This design was run with modified .lib files in place of the original ASAP7 PDK's. Gate delays, capacitances and power were changed (see the excerpt below), so these are not the results of the original ASAP7. The PDK's .lef, .gds and wire RC files are unchanged.

$ cat config.mk
export PLATFORM = asap7
export DESIGN_NAME = multicycle_control
export DESIGN_NICKNAME = d
export VERILOG_FILES = /design/src/rtl/riscv_ctrl_pkg.sv /design/src/rtl/alu_decode.sv /design/src/rtl/multicycle_control.sv
export SDC_FILE = /design/constraint.sdc
export NUM_CORES = 1
export LEC_CHECK = 0
export ABC_AREA = 1
export BC_NLDM_LIB_FILES = /design/modified/asap7sc7p5t_AO_RVT_FF_nldm_211120.lib /design/modified/asap7sc7p5t_INVBUF_RVT_FF_nldm_220122.lib /design/modified/asap7sc7p5t_OA_RVT_FF_nldm_211120.lib /design/modified/asap7sc7p5t_SIMPLE_RVT_FF_nldm_211120.lib /design/modified/asap7sc7p5t_SEQ_RVT_FF_nldm_220123.lib
export BUFFER_PORTS_ARGS = -buffer_cell BUFx2_ASAP7_75t_R
export CORE_UTILIZATION = 24
export CORNER = BC
export CTS_BUF_LIST = BUFx8_ASAP7_75t_R
export DETAILED_ROUTE_END_ITERATION = 8
export PLACE_DENSITY = 0.58
export SYNTH_ARGS = -nofsm -noshare
export SYNTH_HDL_FRONTEND = slang
export SYNTH_SLANG_ARGS = --single-unit
$ cat constraint.sdc
# times in ps, capacitances in fF
create_clock -name clk -period 430 [get_ports clk]
set_input_delay 129 -clock clk [delete_from_list [all_inputs] [get_ports clk]]
set_output_delay 129 -clock clk [all_outputs]
set_load 10 [all_outputs]
$ cat src/rtl/riscv_ctrl_pkg.sv
// Shared encodings for the multi-cycle RV32I-subset controller:
// opcodes, function fields, ALU codes, mux selects and FSM states.
package riscv_ctrl_pkg;

  localparam logic [6:0] OP_R      = 7'b0110011;
  localparam logic [6:0] OP_LOAD   = 7'b0000011;
  localparam logic [6:0] OP_STORE  = 7'b0100011;
  localparam logic [6:0] OP_BRANCH = 7'b1100011;

  localparam logic [2:0] F3_ADD_SUB = 3'b000;
  localparam logic [2:0] F3_OR      = 3'b110;
  localparam logic [2:0] F3_AND     = 3'b111;
  localparam logic [2:0] F3_WORD    = 3'b010;
  localparam logic [2:0] F3_BEQ     = 3'b000;

  localparam logic [6:0] F7_BASE = 7'b0000000;
  localparam logic [6:0] F7_SUB  = 7'b0100000;

  localparam logic [3:0] ALU_AND = 4'b0000;
  localparam logic [3:0] ALU_OR  = 4'b0001;
  localparam logic [3:0] ALU_ADD = 4'b0010;
  localparam logic [3:0] ALU_SUB = 4'b0110;

  localparam logic [1:0] SRCA_PC    = 2'b00;
  localparam logic [1:0] SRCA_REG   = 2'b01;
  localparam logic [1:0] SRCA_OLDPC = 2'b10;

  localparam logic [1:0] SRCB_REG  = 2'b00;
  localparam logic [1:0] SRCB_FOUR = 2'b01;
  localparam logic [1:0] SRCB_IMM  = 2'b10;

  typedef enum logic [3:0] {
    StRstIdle = 4'd0,
    StFetch   = 4'd1,
    StDecode  = 4'd2,
    StExecR   = 4'd3,
    StRWb     = 4'd4,
    StAddr    = 4'd5,
    StMemRd   = 4'd6,
    StLoadWb  = 4'd7,
    StMemWr   = 4'd8,
    StBranch  = 4'd9,
    StHalt    = 4'd10
  } state_e;

endpackage

$ cat src/rtl/alu_decode.sv
// R-type function decode: maps funct7/funct3 to an ALU operation and
// reports whether the combination is one of the supported R-type ops.
module alu_decode
  import riscv_ctrl_pkg::*;
(
  input  logic [6:0] funct7,
  input  logic [2:0] funct3,
  output logic [3:0] aluctrl,
  output logic       r_legal
);

  always_comb begin
    aluctrl = ALU_ADD;
    r_legal = 1'b0;
    case (funct3)
      F3_ADD_SUB: begin
        if (funct7 == F7_BASE) begin
          aluctrl = ALU_ADD;
          r_legal = 1'b1;
        end else if (funct7 == F7_SUB) begin
          aluctrl = ALU_SUB;
          r_legal = 1'b1;
        end
      end
      F3_OR: begin
        aluctrl = ALU_OR;
        r_legal = (funct7 == F7_BASE);
      end
      F3_AND: begin
        aluctrl = ALU_AND;
        r_legal = (funct7 == F7_BASE);
      end
      default: begin
        aluctrl = ALU_ADD;
        r_legal = 1'b0;
      end
    endcase
  end

endmodule

$ cat src/rtl/multicycle_control.sv
// Multi-cycle control FSM for a shared-ALU, single-memory RV32I-subset core
// (add, sub, and, or, lw, sw, beq) with a variable-latency memory handshake.
module multicycle_control
  import riscv_ctrl_pkg::*;
(
  input  logic        clk,
  input  logic        rst_n,
  input  logic [31:0] instr,
  input  logic        zero,
  input  logic        mem_ready,
  output logic        memread,
  output logic        memwrite,
  output logic        iord,
  output logic        irwrite,
  output logic        pc_we,
  output logic        pcsource,
  output logic [1:0]  alusrca,
  output logic [1:0]  alusrcb,
  output logic [3:0]  aluctrl,
  output logic        regwrite,
  output logic        memtoreg,
  output logic        retire,
  output logic        illegal,
  output logic [3:0]  state
);

  state_e     state_q, state_d;
  logic       illegal_q, illegal_d;
  logic [6:0] opcode;
  logic [2:0] funct3;
  logic [6:0] funct7;
  logic [3:0] r_aluctrl;
  logic       r_legal;
  logic       unused_instr_bits;

  assign opcode = instr[6:0];
  assign funct3 = instr[14:12];
  assign funct7 = instr[31:25];
  // Register/immediate fields belong to the datapath, not the controller.
  assign unused_instr_bits = ^{instr[24:15], instr[11:7]};

  alu_decode u_alu_decode (
    .funct7  (funct7),
    .funct3  (funct3),
    .aluctrl (r_aluctrl),
    .r_legal (r_legal)
  );

  always_comb begin
    state_d   = state_q;
    illegal_d = illegal_q;
    case (state_q)
      StRstIdle: state_d = StFetch;
      StFetch:   if (mem_ready) state_d = StDecode;
      StDecode: begin
        if (opcode == OP_R && r_legal) begin
          state_d = StExecR;
        end else if ((opcode == OP_LOAD || opcode == OP_STORE) && funct3 == F3_WORD) begin
          state_d = StAddr;
        end else if (opcode == OP_BRANCH && funct3 == F3_BEQ) begin
          state_d = StBranch;
        end else begin
          state_d   = StHalt;
          illegal_d = 1'b1;
        end
      end
      StExecR:  state_d = StRWb;
      StRWb:    state_d = StFetch;
      StAddr:   state_d = (opcode == OP_LOAD) ? StMemRd : StMemWr;
      StMemRd:  if (mem_ready) state_d = StLoadWb;
      StLoadWb: state_d = StFetch;
      StMemWr:  if (mem_ready) state_d = StFetch;
      StBranch: state_d = StFetch;
      StHalt:   state_d = StHalt;
      default:  state_d = StRstIdle;
    endcase
  end

  always_ff @(posedge clk or negedge rst_n) begin
    if (!rst_n) begin
      state_q   <= StRstIdle;
      illegal_q <= 1'b0;
    end else begin
      state_q   <= state_d;
      illegal_q <= illegal_d;
    end
  end

  always_comb begin
    memread  = 1'b0;
    memwrite = 1'b0;
    iord     = 1'b0;
    irwrite  = 1'b0;
    pc_we    = 1'b0;
    pcsource = 1'b0;
    alusrca  = SRCA_PC;
    alusrcb  = SRCB_REG;
    aluctrl  = ALU_AND;
    regwrite = 1'b0;
    memtoreg = 1'b0;
    retire   = 1'b0;
    case (state_q)
      StFetch: begin
        memread = 1'b1;
        alusrca = SRCA_PC;
        alusrcb = SRCB_FOUR;
        aluctrl = ALU_ADD;
        irwrite = mem_ready;
        pc_we   = mem_ready;
      end
      StDecode: begin
        alusrca = SRCA_OLDPC;
        alusrcb = SRCB_IMM;
        aluctrl = ALU_ADD;
      end
      StExecR: begin
        alusrca = SRCA_REG;
        alusrcb = SRCB_REG;
        aluctrl = r_aluctrl;
      end
      StRWb: begin
        regwrite = 1'b1;
        retire   = 1'b1;
      end
      StAddr: begin
        alusrca = SRCA_REG;
        alusrcb = SRCB_IMM;
        aluctrl = ALU_ADD;
      end
      StMemRd: begin
        memread = 1'b1;
        iord    = 1'b1;
      end
      StLoadWb: begin
        regwrite = 1'b1;
        memtoreg = 1'b1;
        retire   = 1'b1;
      end
      StMemWr: begin
        memwrite = 1'b1;
        iord     = 1'b1;
        retire   = mem_ready;
      end
      StBranch: begin
        alusrca  = SRCA_REG;
        alusrcb  = SRCB_REG;
        aluctrl  = ALU_SUB;
        pcsource = 1'b1;
        pc_we    = zero;
        retire   = 1'b1;
      end
      default: ;
    endcase
  end

  assign illegal = illegal_q;
  assign state   = state_q;

endmodule

$ cat asap7_excerpts/config.mk
# Some lines of asap7/config.mk
# The design's config.mk overrides what is set with ?=.
export DONT_USE_CELLS          = *x1p*_ASAP7* *xp*_ASAP7*
export DONT_USE_CELLS          += SDF* ICG*
export MIN_ROUTING_LAYER       ?= M2
export MIN_CLK_ROUTING_LAYER   ?= M4
export MAX_ROUTING_LAYER       ?= M7
$ cat asap7_excerpts/tech.lef
# Some lines of asap7/lef/asap7_tech_1x_201209.lef
LAYER M2
  TYPE ROUTING ;
  DIRECTION HORIZONTAL ;
  WIDTH 0.018 ;
  PITCH 0.045 0.036 ;
END M2
LAYER M3
  TYPE ROUTING ;
  DIRECTION VERTICAL ;
  PITCH 0.036 ;
  WIDTH 0.018 ;
END M3
LAYER M4
  TYPE ROUTING ;
  DIRECTION HORIZONTAL ;
  PITCH 0.048 ;
  WIDTH 0.024 ;
END M4
LAYER M5
  TYPE ROUTING ;
  DIRECTION VERTICAL ;
  PITCH 0.048 ;
  WIDTH 0.024 ;
END M5
LAYER M6
  TYPE ROUTING ;
  DIRECTION HORIZONTAL ;
  PITCH 0.064 ;
  WIDTH 0.032 ;
END M6
LAYER M7
  TYPE ROUTING ;
  DIRECTION VERTICAL ;
  PITCH 0.064 ;
  WIDTH 0.032 ;
  TYPE ROUTING ;
  DIRECTION VERTICAL ;
END M7
# Some lines of asap7/lef/asap7sc7p5t_28_R_1x_220121a.lef
SITE asap7sc7p5t
  CLASS CORE ;
  SIZE 0.054 BY 0.270 ;
END asap7sc7p5t
$ cat asap7_excerpts/setRC.tcl
# Some lines of asap7/setRC.tcl
# kohm/um and fF/um, for estimates until the routed wires are extracted.
set_layer_rc -layer M2 -resistance 4.62311E-02 -capacitance 1.84542E-01
set_layer_rc -layer M3 -resistance 3.63251E-02 -capacitance 1.53955E-01
set_layer_rc -layer M4 -resistance 2.03083E-02 -capacitance 1.89434E-01
set_layer_rc -layer M5 -resistance 1.93005E-02 -capacitance 1.71593E-01
set_layer_rc -layer M6 -resistance 1.18619E-02 -capacitance 1.76146E-01
set_layer_rc -layer M7 -resistance 1.25311E-02 -capacitance 1.47030E-01
set_wire_rc -signal -resistance 3.23151E-02 -capacitance 1.73323E-01
set_wire_rc -clock -resistance 5.13971E-02 -capacitance 1.44549E-01
$ cat asap7_excerpts/modified/cells.lib
/* modified .lib (not the original values) */
/* Excerpt of the modified library that the flow read. Cells: for some kinds of gate, the type with
   the most instances after synthesis (run 1). It also covers part of the worst setup path after
   layout (run 1). Some of that path's arcs have their delay table, with only the index points near
   the path's slews and loads. Further tables are examples, with their first few index points only.
   Units and nominal conditions, the same in each file, are given once. Everything else is left out.
   */
/* /design/modified/asap7sc7p5t_AO_RVT_FF_nldm_211120.lib (modified) */
library (asap7sc7p5t_AO_RVT_FF_nldm_211120) {
  delay_model : table_lookup;
  capacitive_load_unit (1,ff);
  leakage_power_unit : "1pW";
  time_unit : "1ps";
  voltage_unit : "1V";
  nom_voltage : 0.77;
  lu_table_template (delay_template_7x7_x1) {
    variable_1 : input_net_transition;
    variable_2 : total_output_net_capacitance;
  }
  cell (AOI21x1_ASAP7_75t_R) {
    area : 0.11664;
    leakage_power () {
      value : 132.5;
    }
    pin (Y) {
      direction : output;
      function : "(!A1 * !B) + (!A2 * !B)";
      max_capacitance : 23.04;
      timing () {
        related_pin : "A1";
        timing_sense : negative_unate;
        timing_type : combinational;
        cell_rise (delay_template_7x7_x1) {
          index_1 ("5, 10");
          index_2 ("0.36, 0.72, 1.44");
          values ( \
            "5.66973, 6.65415, 8.52981", \
            "6.56293, 7.6573, 9.56545" \
          );
        }
      }
    }
    pin (A1) {
      direction : input;
      capacitance : 1.42576;
    }
    pin (A2) {
      direction : input;
      capacitance : 1.25324;
    }
    pin (B) {
      direction : input;
      capacitance : 1.42786;
    }
  }
}
/* /design/modified/asap7sc7p5t_INVBUF_RVT_FF_nldm_220122.lib (modified) */
library (asap7sc7p5t_INVBUF_RVT_FF_nldm_211120) {
  lu_table_template (delay_template_7x7_x1) {
    variable_1 : input_net_transition;
    variable_2 : total_output_net_capacitance;
  }
  cell (BUFx2_ASAP7_75t_R) {
    area : 0.0729;
    pin (Y) {
      direction : output;
      function : "A";
      max_capacitance : 92.16;
      timing () {
        related_pin : "A";
        timing_sense : positive_unate;
        timing_type : combinational;
        cell_fall (delay_template_7x7_x1) {
          index_1 ("5, 10, 20, 40");
          index_2 ("2.88, 5.76, 11.52");
          values ( \
            "19.6629, 24.4705, 33.2174", \
            "21.7288, 26.4994, 35.2437", \
            "25.678, 30.4521, 39.1432", \
            "31.8318, 36.7686, 45.5738" \
          );
        }
      }
    }
    pin (A) {
      direction : input;
      capacitance : 0.473174;
    }
  }
  cell (BUFx6f_ASAP7_75t_R) {
    area : 0.1458;
    leakage_power () {
      value : 394.004;
    }
    pin (Y) {
      direction : output;
      function : "A";
      max_capacitance : 184.32;
    }
    pin (A) {
      direction : input;
      capacitance : 1.09319;
    }
  }
  cell (INVx1_ASAP7_75t_R) {
    area : 0.04374;
    leakage_power () {
      value : 39.7918;
    }
    pin (Y) {
      direction : output;
      function : "!A";
      max_capacitance : 46.08;
      timing () {
        related_pin : "A";
        timing_sense : negative_unate;
        timing_type : combinational;
        cell_fall (delay_template_7x7_x1) {
          index_1 ("20, 40");
          index_2 ("2.88, 5.76");
          values ( \
            "13.9281, 20.6117", \
            "18.1335, 26.4324" \
          );
        }
      }
    }
    pin (A) {
      direction : input;
      capacitance : 0.581159;
    }
  }
}
/* /design/modified/asap7sc7p5t_OA_RVT_FF_nldm_211120.lib (modified) */
library (asap7sc7p5t_OA_RVT_FF_nldm_211120) {
  lu_table_template (delay_template_7x7_x1) {
    variable_1 : input_net_transition;
    variable_2 : total_output_net_capacitance;
  }
  cell (OAI21x1_ASAP7_75t_R) {
    area : 0.11664;
    leakage_power () {
      value : 136.446;
    }
    pin (Y) {
      direction : output;
      function : "(!A1 * !A2) + (!B)";
      max_capacitance : 46.08;
      timing () {
        related_pin : "A1";
        timing_sense : negative_unate;
        timing_type : combinational;
        cell_rise (delay_template_7x7_x1) {
          index_1 ("5, 10, 20");
          index_2 ("0.72, 1.44, 2.88");
          values ( \
            "7.01417, 8.77684, 12.1872", \
            "8.39916, 10.1342, 13.555", \
            "10.7105, 12.8565, 16.5209" \
          );
        }
      }
    }
    pin (A1) {
      direction : input;
      capacitance : 1.33835;
    }
    pin (A2) {
      direction : input;
      capacitance : 1.16523;
    }
    pin (B) {
      direction : input;
      capacitance : 1.4892;
    }
  }
}
/* /design/modified/asap7sc7p5t_SIMPLE_RVT_FF_nldm_211120.lib (modified) */
library (asap7sc7p5t_SIMPLE_RVT_FF_nldm_250407) {
  lu_table_template (delay_template_7x7) {
    variable_1 : input_net_transition;
    variable_2 : total_output_net_capacitance;
  }
  power_lut_template (power_template_7x7) {
    variable_1 : input_transition_time;
    variable_2 : total_output_net_capacitance;
  }
  cell (AND2x2_ASAP7_75t_R) {
    area : 0.08748;
    pin (Y) {
      direction : output;
      function : "(A * B)";
      max_capacitance : 92.16;
      timing () {
        related_pin : "A";
        timing_sense : positive_unate;
        timing_type : combinational;
        cell_fall (delay_template_7x7) {
          index_1 ("20, 40");
          index_2 ("2.88, 5.76, 11.52");
          values ( \
            "27.5914, 32.3963, 41.148", \
            "34.2983, 39.2077, 48.0183" \
          );
        }
      }
    }
    pin (A) {
      direction : input;
      capacitance : 0.548561;
    }
    pin (B) {
      direction : input;
      capacitance : 0.559701;
    }
  }
  cell (AND3x1_ASAP7_75t_R) {
    area : 0.08748;
    cell_leakage_power : 89.6304;
    leakage_power () {
      value : 89.6304;
    }
    pin (Y) {
      direction : output;
      function : "(A * B * C)";
      max_capacitance : 46.08;
    }
    pin (A) {
      direction : input;
      capacitance : 0.633722;
    }
    pin (B) {
      direction : input;
      capacitance : 0.594074;
    }
    pin (C) {
      direction : input;
      capacitance : 0.626054;
    }
  }
  cell (NAND2x1_ASAP7_75t_R) {
    area : 0.08748;
    cell_leakage_power : 157.729;
    leakage_power () {
      value : 157.729;
    }
    pin (Y) {
      direction : output;
      function : "(!A) + (!B)";
      max_capacitance : 46.08;
      internal_power () {
        related_pin : "B";
        rise_power (power_template_7x7) {
          index_1 ("5, 10, 20");
          index_2 ("0.72, 1.44, 2.88");
          values ( \
            "0.160575, 0.17556, 0.189272", \
            "0.146454, 0.159455, 0.174578", \
            "0.141462, 0.14924, 0.159674" \
          );
        }
      }
    }
    pin (A) {
      direction : input;
      capacitance : 0.906343;
    }
    pin (B) {
      direction : input;
      capacitance : 0.907662;
    }
  }
  cell (NAND2x2_ASAP7_75t_R) {
    area : 0.1458;
    pin (Y) {
      direction : output;
      function : "(!A) + (!B)";
      max_capacitance : 92.16;
      timing () {
        related_pin : "B";
        timing_sense : negative_unate;
        timing_type : combinational;
        cell_rise (delay_template_7x7) {
          index_1 ("40, 80");
          index_2 ("1.44, 2.88, 5.76");
          values ( \
            "15.7607, 20.0105, 26.8495", \
            "21.5356, 27.142, 36.1216" \
          );
        }
      }
    }
    pin (A) {
      direction : input;
      capacitance : 1.76324;
    }
    pin (B) {
      direction : input;
      capacitance : 1.86628;
    }
  }
  cell (NOR2x1_ASAP7_75t_R) {
    area : 0.08748;
    cell_leakage_power : 92.2045;
    leakage_power () {
      value : 92.2045;
    }
    pin (Y) {
      direction : output;
      function : "(!A * !B)";
      max_capacitance : 46.08;
      timing () {
        related_pin : "A";
        timing_sense : negative_unate;
        timing_type : combinational;
        cell_rise (delay_template_7x7) {
          index_1 ("5, 10");
          index_2 ("0.72, 1.44");
          values ( \
            "7.07036, 9.03887", \
            "8.34035, 10.3717" \
          );
        }
      }
      internal_power () {
        related_pin : "B";
        rise_power (power_template_7x7) {
          index_1 ("5, 10, 20");
          index_2 ("0.72, 1.44, 2.88");
          values ( \
            "0.297216, 0.304085, 0.309609", \
            "0.28958, 0.295276, 0.302782", \
            "0.28823, 0.29112, 0.295908" \
          );
        }
      }
    }
    pin (A) {
      direction : input;
      capacitance : 1.00228;
    }
    pin (B) {
      direction : input;
      capacitance : 1.01585;
    }
  }
  cell (OR3x1_ASAP7_75t_R) {
    area : 0.08748;
    cell_leakage_power : 120.859;
    leakage_power () {
      value : 120.859;
    }
    pin (Y) {
      direction : output;
      function : "(A) + (B) + (C)";
      max_capacitance : 46.08;
      timing () {
        related_pin : "A";
        timing_sense : positive_unate;
        timing_type : combinational;
        cell_fall (delay_template_7x7) {
          index_1 ("5, 10, 20, 40");
          index_2 ("0.72, 1.44");
          values ( \
            "28.9786, 33.1072", \
            "30.9613, 35.0745", \
            "35.5472, 39.657", \
            "42.7185, 46.9677" \
          );
        }
      }
    }
    pin (A) {
      direction : input;
      capacitance : 0.640621;
    }
    pin (B) {
      direction : input;
      capacitance : 0.600923;
    }
    pin (C) {
      direction : input;
      capacitance : 0.633343;
    }
  }
  cell (TIEHIx1_ASAP7_75t_R) {
    area : 0.04374;
    cell_leakage_power : 1.08971;
    leakage_power () {
      value : 1.08971;
    }
    pin (H) {
      direction : output;
      function : "1";
    }
  }
}
/* /design/modified/asap7sc7p5t_SEQ_RVT_FF_nldm_220123.lib (modified) */
library (asap7sc7p5t_SEQ_RVT_FF_nldm_220123) {
  lu_table_template (delay_template_7x7) {
    variable_1 : input_net_transition;
    variable_2 : total_output_net_capacitance;
  }
  power_lut_template (passive_power_template_7x1) {
    variable_1 : input_transition_time;
  }
  cell (DFFASRHQNx1_ASAP7_75t_R) {
    area : 0.37908;
    leakage_power () {
      value : 266.939;
    }
    pin (QN) {
      direction : output;
      function : "IQN";
      max_capacitance : 46.08;
      timing () {
        related_pin : "CLK";
        timing_sense : non_unate;
        timing_type : rising_edge;
        cell_fall (delay_template_7x7) {
          index_1 ("5, 10");
          index_2 ("5.76, 11.52, 23.04");
          values ( \
            "84.5848, 107.889, 149.488", \
            "86.8873, 110.19, 151.754" \
          );
        }
      }
    }
    pin (CLK) {
      direction : input;
      capacitance : 0.598751;
      internal_power () {
        when : "(!D * !RESETN * !SETN * !QN)";
        rise_power (passive_power_template_7x1) {
          index_1 ("5, 10, 20");
          values ( \
            "0.183975, 0.181313, 0.178735" \
          );
        }
      }
    }
    pin (D) {
      direction : input;
      capacitance : 0.741881;
    }
    pin (RESETN) {
      direction : input;
      capacitance : 0.955462;
    }
    pin (SETN) {
      direction : input;
      capacitance : 1.38571;
    }
    ff (IQN,IQNN) {
      clear : "!SETN";
      clocked_on : "CLK";
      next_state : "!D";
      preset : "!RESETN";
    }
  }
}
Results with the modified .lib:
After elaboration in Yosys (flattened, before gate mapping) --
Cells that the tools add are included.
Storage, ports and cells: input port bits 36, output and inout bits 22, flip-flop bits (word level) 5
Cells by class: bitwise logic cells 3, reductions and logical operators 18, multiplexer cells 26, eq/ne operators 21
Operators with widths (count):
- 4-bit one-hot mux with 8 select lines | 1
- 4-bit two-way mux | 7
- 4-bit one-hot mux with 3 select lines | 2
- 7-bit by 6-bit equality test with 1-bit output, second input constant | 3
- 4-bit by 3-bit equality test with 1-bit output, second input constant | 4
- 4-bit equality test, second input constant | 3
- 2-bit OR reduction | 5
- 1-bit two-way mux | 9
- 3-bit OR reduction | 3
- 4-bit by 2-bit equality test with 1-bit output, second input constant | 2
- 2-bit one-hot mux with 2 select lines | 2
- 7-bit by 2-bit equality test with 1-bit output, second input constant | 1
- 7-bit equality test, second input constant | 1
- 7-bit zero test | 1
- 3-bit equality test, second input constant | 2
- 2-bit != test, second input constant | 3
- 1-bit one-hot mux with 2 select lines | 3
- 4-bit by 1-bit equality test with 1-bit output, second input constant | 1
- 4-bit zero test | 1
- 4-bit AND reduction | 1
- 4-bit OR reduction | 1
- 3-bit by 2-bit equality test with 1-bit output, second input constant | 1
- 1-bit logical AND | 3
- 3-bit zero test | 1
- other kinds (5) | 7

Longest topological paths before layout --
Gate-level depths: netlist (run 1).
word-level depth 7, gate-level depth with buffers 9, depth with buffers taken out 9

Modules after synthesis --
Synthesis (run 1) repeated with hierarchy kept, for this count alone.
Second synthesis, totals: cells, all modules 123, area, all modules 13.851 µm²
By module, submodules not included:
- multicycle_control | area an instance 12.306 µm², instances 1, cells an instance 109, seq. area each 1.895 µm²
- alu_decode | area an instance 1.545 µm², instances 1, cells an instance 14, seq. area each 0.000 µm²

Worst setup path before layout (run 1) --
OpenSTA, ideal clock, no wires.
path type register to output, start point register state_q[1] (netlist: state[1]), end point output alusrca[0], cell stages (with the launch flop) 6, arrival 233.8 ps, path slack 67.2 ps, path through DFFASRHQNx1 > INVx4 > NOR2x2 > NAND2x1 > INVx1 > OR3x1
On the way: word-level cells in the longest chain between the ends 3, elaborated cells on any way between the ends 6, those cells by class eq/ne (4); mux (1); reduce/logical (1)
RTL lines:
- start: declaration | line multicycle_control.sv:27 | state_e state_q, state_d;
- start signal: assignment | line multicycle_control.sv:81 | state_q <= StRstIdle;
- start signal: assignment | line multicycle_control.sv:84 | state_q <= state_d;
- 4-bit equality test, or another cell as far along | line multicycle_control.sv:102 | case (state_q)
- 3-bit OR reduction (no line)
- 2-bit one-hot mux with 2 select lines * | line multicycle_control.sv:102
- end: declaration | line multicycle_control.sv:17 | output logic [1:0] alusrca,
Every way passes the cells marked *; elsewhere a longest branch is shown, timed or not.

Worst setup path after layout (run 1) --
start point register state_q[2] (netlist: state[2]), end point output alusrca[0]
The elaborated chain is that of the path after synthesis.

Use of the excerpt's cells after synthesis (run 1) --
Instances and area:
- NOR2x1 | count 20, area of all instances 1.750 µm²
- INVx1 | count 18, area of all instances 0.787 µm²
- NAND2x1 | count 17, area of all instances 1.487 µm²
- AOI21x1 | count 7, area of all instances 0.816 µm²
- DFFASRHQNx1 | count 5, area of all instances 1.895 µm²
- OAI21x1 | count 4, area of all instances 0.467 µm²
- AND3x1 | count 4, area of all instances 0.350 µm²
- AND2x2 | count 3, area of all instances 0.262 µm²
- NAND2x2 | count 2, area of all instances 0.292 µm²
- BUFx6f | count 1, area of all instances 0.146 µm²
- OR3x1 | count 1, area of all instances 0.087 µm²
- BUFx2 | count 1, area of all instances 0.073 µm²
- TIEHIx1 | count 1, area of all instances 0.044 µm²
- other types (13) | count 30, area of all instances 3.353 µm²
- all cells | count 114, area of all instances 11.810 µm²

Worst setup path after layout (run 1), arc by arc --
Loads are pin plus wire capacitance. Wire resistance can move a delay away from a plain table lookup.
Launch: path type register to output, launch clock arrival 39.0 ps
Arcs:
- DFFASRHQNx1 | pins CLK to QN, edges rise to fall, wire delay to the input 0.0 ps, input transition 8.9 ps, load capacitance 7.95 fF, arc delay 94.8 ps, arrival at the output 133.8 ps
- NAND2x2 | pins B to Y, edges fall to rise, wire delay to the input 0.9 ps, input transition 79.7 ps, load capacitance 2.72 fF, arc delay 26.4 ps, arrival at the output 161.1 ps
- INVx1 | pins A to Y, edges rise to fall, wire delay to the input 0.2 ps, input transition 29.7 ps, load capacitance 3.24 fF, arc delay 16.8 ps, arrival at the output 178.1 ps
- AND2x2 | pins A to Y, edges fall to fall, wire delay to the input 0.3 ps, input transition 22.2 ps, load capacitance 3.26 fF, arc delay 28.9 ps, arrival at the output 207.2 ps
- OR3x1 | pins A to Y, edges fall to fall, wire delay to the input 0.3 ps, input transition 15.5 ps, load capacitance 0.54 fF, arc delay 32.4 ps, arrival at the output 239.9 ps
- BUFx2 | pins A to Y, edges fall to fall, wire delay to the input 0.0 ps, input transition 12.3 ps, load capacitance 10.24 fF, arc delay 33.4 ps, arrival at the output 273.3 ps
End of the path: arrival 274.7 ps, required time 301.0 ps, path slack 26.3 ps

Results with the modified .lib:
==> flow_summary.ini, run 1 <==
[status]
outcome = finished clean

[pwr]
peakVddDrop_v = 0.00179
power.total_uw = 315
power_density_mw_per_mm2 = 18800
leakage_nw = 16.1

[worst_hold_path]
min_from = illegal$_DFFE_PN0P_
holdPathEnd = illegal$_DFFE_PN0P_
whs_path_depth = 1
hp-class = reg -> reg

[sta]
fin_crit_ps = 404
final.setup.worst_slack_ps = 26.3
hold_viol = 0
worstMarginPinSlew_ps = 86.6
tns_ps = 0
setup_viol = 0
fin_worst_skew_ps = 0.611
period_share = 0.939
slew_headroom = 0.729
fmax_mhz = 2480
hold_slack_ps = 53.6
rsz0062_at_grt = false
final_max_slew_viol_count = 0

[finish]
final_core_util = 0.357
final_cell_area_sq_um = 16.8
area_growth_pct = 42.1
num-fill-cells = 269
mostFrequentLayoutCells = 41 x BUFx2, 20 x NOR2x1, 19 x INVx1, 17 x NAND2x1, 7 x AOI21x1
antenna_cells = 0
mostFrequentLayoutCell = BUFx2
drive_gt1_frac = 0.404
final_nets = 198
final_cells = 211

[clocking]
cts_hold_buf = 0
cts_setup_buffers = 0
cts_tree = built
cts.repair.resized = 0
clk_latency_ps = 39
cts_buffer_depth = 2
clock-root-buffer = BUFx8
htreeDepth = 1
clock_sinks = 5
clk_pin_slew_ps = 9
numCtsBuffers = 3

[detailed_routing]
dr.pass1.iters = 2
viasPerCell = 4.73
first_iter_violations = 9
drc = 0
wl_per_cell_um = 1.21
routed_wl_um = 256
ant_nets = 0
vias = 997

[global_route]
grt_max_degree = 7
overflow = 0
grt_pass1_wl_um = 421
track_usage = 0.0417
grt_pass1_vias = 1010

[placement]
gp_congestion = 0.486
dpl-instance-area_sq_um = 16.2
dp.cells = 207
dpl_worst_slack_ps = 53.5
portBuffers = 41
place_hpwl_um = 239

[worst_setup_path]
path_class = reg -> out
path_buf_inv = 2
r2r_cells = 8
cp-start-kind = register
r2r-start = state[2]$_DFFE_PN0P_
r2r-end = state[1]$_DFFE_PN0P_
cpLargestDelayFamily = flip-flops
critPathCaptureType = output port
critical_path.slowest_cell = DFFASRHQNx1
cp_max_fo = 5
cp.arrival_ps = 275
cpPeakStageDelay_ps = 95
path_cells = NAND2x2 -> INVx1 -> AND2x2 -> OR3x1 -> BUFx2
crit_required_ps = 301
r2r_slack_ps = 201

[yosys]
synth_area_leaders = DFFASRHQNx1 16%, NOR2x1 15%, NAND2x1 13%
synth_top_area_frac = 0.160
synth_cells = 114
synth_top_area_cell = DFFASRHQNx1
synth_seq_cells = 5
yosysWarnings = 1
ys_seq_area_frac = 0.160
syn-cell-area_sq_um = 11.8
avgSynthCellArea_sq_um = 0.104
synth_cell_types = 26

[flow_run]
drv_cap = 0

[floorplanning]
core_sq_um = 47.0
die_w_um = 9.01
ios = 58
rows = 25
dieArea_sq_um = 81.3
fp.dieH_um = 9.01
initial_core_util = 0.251
## cell usage after synthesis (all sizes together)
master,count
INV,26
NOR2,26
NAND2,19
AOI21,7
AO21,5
DFFASRHQN,5
AND2,4
AND3,4
OAI21,4
NAND3,3
AO221,2
BUF,2
AO32,1
AOI22,1
NOR3,1
OA21,1
OR3,1
TIEHI,1
TIELO,1
## cell type report
class                   count  area (sq um)  share of cell area
multi-input cells          79          8.27               0.493
repair buffers             41          2.99               0.178
flip-flops and latches      5          1.90               0.113
well taps                  50          1.46              0.0869
inverters                  26          1.34              0.0799
clock buffers               3         0.525              0.0313
tie cells                   6         0.262              0.0156
clock inverters             1        0.0437             0.00261
## logic make-up (layout without fill, tap and decap cells)
group                  after synthesis  in the layout  share of synthesized area
buffers and inverters               28             71                      0.132
AND/OR/NAND/NOR                     58             58                      0.499
other                                2              6                    0.00741
flip-flops                           5              5                      0.160
AO/OA/AOI/OAI                       21             21                      0.201
## worst reg2reg max path, stage delays in order (launching register included)
cell         delay, ps
DFFASRHQNx1         94
NOR2x2              24
INVx1               15
NOR2x2              14
NOR2x2              13
AOI21x1             16
INVx2               11
NOR2x1              10
AOI21x1             10
## sequential cells by signal, indices dropped and copies added, names as in the netlist
register and count:
illegal 1, state 4
## worst max path at each step
stage	cells after the start	from	endpoint	slack, ps
2_1_floorplan	5	state[1]$_DFFE_PN0P_	alusrca[0]	67
3_3_place_gp	6	instr[14]	aluctrl[2]	54
3_5_place_dp	6	instr[14]	aluctrl[2]	53
4_1_cts	5	state[2]$_DFFE_PN0P_	alusrca[0]	25
5_1_grt	5	state[2]$_DFFE_PN0P_	alusrca[0]	18
6_report	5	state[2]$_DFFE_PN0P_	alusrca[0]	26
## per-layer routing
layer / wire length [um] / share of wire / vias up / GRT usage
M6: 0 / 0 / 0 / 0
M7: 0 / 0 / - / 0
M4: 31 / 0.12 / 17 / 0.0255
M3: 111 / 0.43 / 52 / 0.0787
M1: - / - / 436 / -
M5: 12 / 0.047 / 0 / 0.0142
M2: 99 / 0.39 / 492 / 0.0860
## power breakdown
group	switching [mW]	leakage, nW	total [mW]	internal (mW)
combinational	0.204	14.5	0.258	0.0535
clock	0.00830	0.709	0.0284	0.0201
sequential	0.0140	0.808	0.0290	0.0150
total	0.227	16.1	0.315	0.0886
Power figures use the tool's default switching activity.
==> run 2: changes to the inputs <==
CELL_PAD_IN_SITES_DETAIL_PLACEMENT = 1   (was unset)
CELL_PAD_IN_SITES_GLOBAL_PLACEMENT = 2   (was unset)
PLACE_DENSITY = 0.9   (was 0.58)
Results with the modified .lib:
==> run 2 against run 1 <==
  * Cell count did not move
  * Design area unchanged
  * Utilization unchanged
  * Combinational power about the same
  * Critical path depth stayed put
  * Fmax is 0.11% higher
  * Clock skew barely moved
  * Flip-flop and latch count unchanged
  * Sequential share of layout area unchanged
  * Wire length up 4.3%
  * Critical endpoint unchanged
==> flow_summary.ini, run 2 (same netlist as run 1, synthesis figures left out) <==
[flow_run]
drv_cap = 0

[pwr]
peakVddDrop_v = 0.00171
p_clk_frac = 0.091
seqPwrFrac = 0.092
swShare = 0.720
p_int_uw = 88.5
combPwrFrac = 0.818
leakage_nw = 16.1
power_density_mw_per_mm2 = 18800
p_sw_uw = 227

[finish]
area_growth_pct = 42.1
final_cell_area_sq_um = 16.8
register_area_sq_um = 1.90
final_nets = 198
drive_gt1_frac = 0.404
largest_register_ffs = 4
mostFrequentLayoutCell = BUFx2
antenna_cells = 0
multiInputGateArea_sq_um = 8.27
num-fill-cells = 318
mostFrequentLayoutCells = 41 x BUFx2, 20 x NOR2x1, 19 x INVx1, 17 x NAND2x1, 7 x AOI21x1

[floorplanning]
ios = 58
dieArea_sq_um = 81.3
core_sq_um = 47.0
die_w_um = 9.01
initial_core_util = 0.251
fp.dieH_um = 9.01
rows = 25

[clocking]
cts_setup_buffers = 0
numCtsBuffers = 3
clock-root-buffer = BUFx8
cts.repair.resized = 0
htreeDepth = 1
cts_tree = built
cts_hold_buf = 0
clock_sinks = 5
clk_latency_ps = 39
clk_pin_slew_ps = 9
cts_buffer_depth = 2

[worst_setup_path]
path_cells = NOR2x2 -> NAND2x1 -> INVx1 -> OR3x1 -> BUFx2
path_class = reg -> out
cpPeakStageDelay_ps = 94
path_buf_inv = 2
crit_required_ps = 301
cp_max_fo = 5
critPathCaptureType = output port
cp.arrival_ps = 274
cpLargestDelayFamily = flip-flops
critical_path.slowest_cell = DFFASRHQNx1
cp-start-kind = register

[global_route]
grt_pass1_vias = 1069
grt_pass1_wl_um = 448
grt_max_degree = 7
overflow = 0
track_usage = 0.0434

[placement]
gp_congestion = 0.480
dpl-instance-area_sq_um = 16.2
place_hpwl_um = 251
portBuffers = 41

[sta]
fin_crit_ps = 403
tns_ps = 0
fmax_mhz = 2480
hold_viol = 0
period_share = 0.938
setup_viol = 0
rsz0062_at_grt = false
fin_worst_skew_ps = 0.638
final_max_slew_viol_count = 0
slew_headroom = 0.734
worstMarginPinSlew_ps = 85.3

[worst_hold_path]
hp-class = reg -> reg

[detailed_routing]
ant_nets = 0
routed_wl_um = 267
drc = 0
first_iter_violations = 26
viasPerCell = 4.76
vias = 1005
wl_per_cell_um = 1.27
dr.pass1.iters = 2

[status]
outcome = finished clean
[run 2: worst reg2reg max path, stage delays in order, from the launching register on]
cell         delay, ps
DFFASRHQNx1         94
NOR2x2              25
INVx1               15
NOR2x2              14
NOR2x2              14
AOI21x1             17
INVx2               11
NOR2x1              10
AOI21x1             10
[run 2: final cells by class]
type | instances | area share
clock buffer | 3 | 0.0313
clock inverter | 1 | 0.00261
inverter | 26 | 0.0799
multi-input combinational | 79 | 0.493
sequential | 5 | 0.113
tap | 50 | 0.0869
tie | 6 | 0.0156
timing repair buffer | 41 | 0.178
[run 2: per-stage QoR]
step	hold slack (ps)	util	std cells	setup slack, ps	power [mW]
after floorplan	51.0	-	118	67.2	0.251
after global placement	53.3	0.345	207	54.0	0.290
after detailed placement	54.6	0.345	207	54.0	0.291
after CTS	55.8	0.357	211	25.6	0.320
after global routing	59.0	0.357	211	17.6	0.330
final	55.9	0.357	211	26.8	0.316
[run 2: path summary, 6_finish.rpt]
check                                      from                   end  slack [ps]  depth (start not counted)
setup / recovery           state[2]$_DFFE_PN0P_            alusrca[0]          27                          5
hold / removal              illegal$_DFFE_PN0P_   illegal$_DFFE_PN0P_          56                          1
setup reg to reg           state[2]$_DFFE_PN0P_  state[0]$_DFFE_PN0P_         199                          8
hold reg to reg             illegal$_DFFE_PN0P_   illegal$_DFFE_PN0P_          56                          1
max in group asynchronous                 rst_n  state[2]$_DFFE_PN0P_         339                          1
min in group asynchronous                 rst_n  state[0]$_DFFE_PN0P_          79                          1
[run 2: routing by layer]
metal	track usage	wire length [um]
M2	0.0907	107
M3	0.0867	121
M4	0.0198	25
M5	0.0142	14
M6	0	0
M7	0	0
[run 2: power by group through the flow]
stage | clock, mW | sequential, mW | combinational [mW]
floorplan | 0 | 0.0239 | 0.227
global placement | 0 | 0.0293 | 0.261
detailed placement | 0 | 0.0294 | 0.261
global route | 0.0297 | 0.0298 | 0.271
finish | 0.0286 | 0.0290 | 0.258
CTS | 0.0288 | 0.0294 | 0.262
==> run 3: changes to the inputs <==
ABC_AREA = unset   (was 1)
ABC_CLOCK_PERIOD_IN_PS = 430   (was unset)
PLACE_DENSITY = 0.94   (was 0.9)
Results with the modified .lib:
==> run 3 against run 2 <==
  * The run now ends with setup timing unresolved
  * Synthesized area shrank 9.5%
  * Count of clock-buffer cells in the layout is the same
  * Die area shrank 7.4%
  * Clock power hardly changed
  * Highest routed layer unchanged
==> flow_summary.ini, run 3 <==
[finish]
drive_gt1_frac = 0.468
num-fill-cells = 305
mostFrequentLayoutCell = BUFx2
antenna_cells = 0
largest_register_ffs = 4
area_growth_pct = 51.8
final_nets = 191
register_area_sq_um = 1.90
mostFrequentLayoutCells = 38 x BUFx2, 15 x INVx1, 11 x AND2x2, 10 x NAND2x1, 8 x NOR2x1
multiInputGateArea_sq_um = 7.67

[clocking]
clk_latency_ps = 39
cts_buffer_depth = 2
clock_sinks = 5
numCtsBuffers = 3
clock-root-buffer = BUFx8
cts_hold_buf = 0
clk_pin_slew_ps = 9
htreeDepth = 1
cts_tree = built

[worst_setup_path]
r2r-end = state[1]$_DFFE_PN0P_
critPathCaptureType = output port
r2r_cells = 5
crit_required_ps = 301
path_class = in -> out
cp-start-kind = input port
cp.arrival_ps = 310
critPathLaunch = instr[27]
endpoint = aluctrl[2]
r2r-start = state[1]$_DFFE_PN0P_
r2r_slack_ps = 177
cp_max_fo = 2

[yosys]
synth_seq_cells = 5
yosysMostFrequentCell = INVx1
avgSynthCellArea_sq_um = 0.103
synth_top_cells_by_count = 14 x INVx1, 11 x AND2x2, 10 x NAND2x1, 8 x NOR2x1, 7 x AND3x1
yosysWarnings = 1
syn-cell-area_sq_um = 10.7
synth_top_area_frac = 0.177
synth_flop_cell = DFFASRHQNx1
synthArstFlopShare = 1.00
synth_cells = 104
ys_seq_area_frac = 0.177
synth_cell_types = 24
synth_area_leaders = DFFASRHQNx1 18%, AND2x2 9.0%, NAND2x1 8.2%
synth_top_area_cell = DFFASRHQNx1

[global_route]
grt_pass1_vias = 1254
grt_max_degree = 12
overflow = 0
track_usage = 0.0567
grt_pass1_wl_um = 556

[sta]
setup_viol = 1
slew_headroom = 0.706
fin_crit_ps = 439
final_max_slew_viol_count = 0
period_share = 1.02
hold_viol = 0
fin_worst_skew_ps = 0.638
rsz0062_at_grt = true
worstMarginPinSlew_ps = 94.2
hold_slack_ps = 60.0
final.setup.worst_slack_ps = -8.59
fmax_mhz = 2280

[pwr]
power_density_mw_per_mm2 = 18000
leakage_nw = 15.2
peakVddDrop_v = 0.00225

[placement]
portBuffers = 41
place_hpwl_um = 286
dpl_worst_slack_ps = -31.7
gp_congestion = 0.515

[detailed_routing]
wl_per_cell_um = 1.63
dr.pass1.iters = 2
routed_wl_um = 329
viasPerCell = 5.61
ant_nets = 0
vias = 1134
first_iter_violations = 8
drc = 0

[floorplanning]
ios = 58
dieArea_sq_um = 75.2
core_sq_um = 43.0
die_w_um = 8.67
rows = 24
fp.dieH_um = 8.67
initial_core_util = 0.248

[flow_run]
drv_cap = 0

[status]
violations = setup timing
outcome = complete, but fails checks

[worst_hold_path]
hp-class = reg -> reg
-- run 3: cell count changes after synthesis, moves of 4 or more --
| cell | previous run | this run |
|---|---|---|
| AOI21x1 | 7 | 1 |
| NAND2x1 | 17 | 10 |
| NOR2x1 | 20 | 8 |
| INVx2 | 4 | 0 |
| BUFx2 | 1 | 6 |
| OR3x1 | 1 | 6 |
| OA21x2 | 1 | 5 |
| NOR2x2 | 6 | 0 |
| INVx1 | 18 | 14 |
| AND2x2 | 3 | 11 |
-- run 3: kinds of logic after synthesis --
family / share of synthesized area
other: 0.00819
AO/OA/AOI/OAI: 0.246
flip-flops: 0.177
AND/OR/NAND/NOR: 0.471
buffers and inverters: 0.0982
-- run 3: cell type report --
class                      count  share of cell area
multi-input combinational     77               0.473
timing repair buffer          48               0.235
sequential                     5               0.117
tap                           48              0.0863
inverter                      14              0.0377
clock buffer                   3              0.0323
tie                            6              0.0162
clock inverter                 1             0.00270
-- run 3: what timing repair did --
action                                 in CTS  in global routing
setup buffers                               1                  1
endpoints found under the hold margin       0                  0
pin swaps                                   4                  1
setup endpoints to repair                   1                  1
resized for setup                           9                  0
-- run 3: worst min-delay path by stage --
stage	from	end	slack [ps]	cells after the start
2_1_floorplan	state[3]$_DFFE_PN0P_	state[2]$_DFFE_PN0P_	81	2
3_3_place_gp	illegal$_DFFE_PN0P_	illegal$_DFFE_PN0P_	60	2
3_5_place_dp	illegal$_DFFE_PN0P_	illegal$_DFFE_PN0P_	59	2
4_1_cts	illegal$_DFFE_PN0P_	illegal$_DFFE_PN0P_	61	2
5_1_grt	illegal$_DFFE_PN0P_	illegal$_DFFE_PN0P_	63	2
6_report	illegal$_DFFE_PN0P_	illegal$_DFFE_PN0P_	60	2
-- run 3: worst max-delay path, cell delays in order --
cell	delay [ps]
BUFx6f	11
OR4x1	41
OR3x1	39
OR5x1	45
INVx1	9
AO21x2	15
BUFx6f	19
-- run 3: metrics by stage --
| stage | cell area (sq um) | total power, mW | util | std cells | setup TNS [ps] |
|---|---|---|---|---|---|
| final | 16.2 | 0.293 | 0.377 | 202 | -8.59 |
| after global routing | 16.2 | 0.305 | 0.377 | 202 | -13.1 |
| after CTS | 16.1 | 0.295 | 0.375 | 201 | -6.85 |
| after detailed placement | 15.3 | 0.265 | 0.355 | 196 | -31.7 |
| after global placement | 15.3 | 0.262 | 0.355 | 196 | -31.0 |
| after floorplan | 10.9 | 0.224 | - | 108 | 0 |
-- run 3: layer usage --
layer  up-vias  wire length, um  track usage
M1         459                -            -
M2         586              107        0.105
M3          73              169        0.123
M4          16               39       0.0259
M5           0               12       0.0198
M6           0                0            0
M7           -                0            0
-- run 3: power breakdown --
part / internal (mW) / switching (mW) / total, mW / leakage [nW]
clock: 0.0201 / 0.00833 / 0.0284 / 0.709
combinational: 0.0594 / 0.178 / 0.237 / 13.7
sequential: 0.0146 / 0.0124 / 0.0270 / 0.810
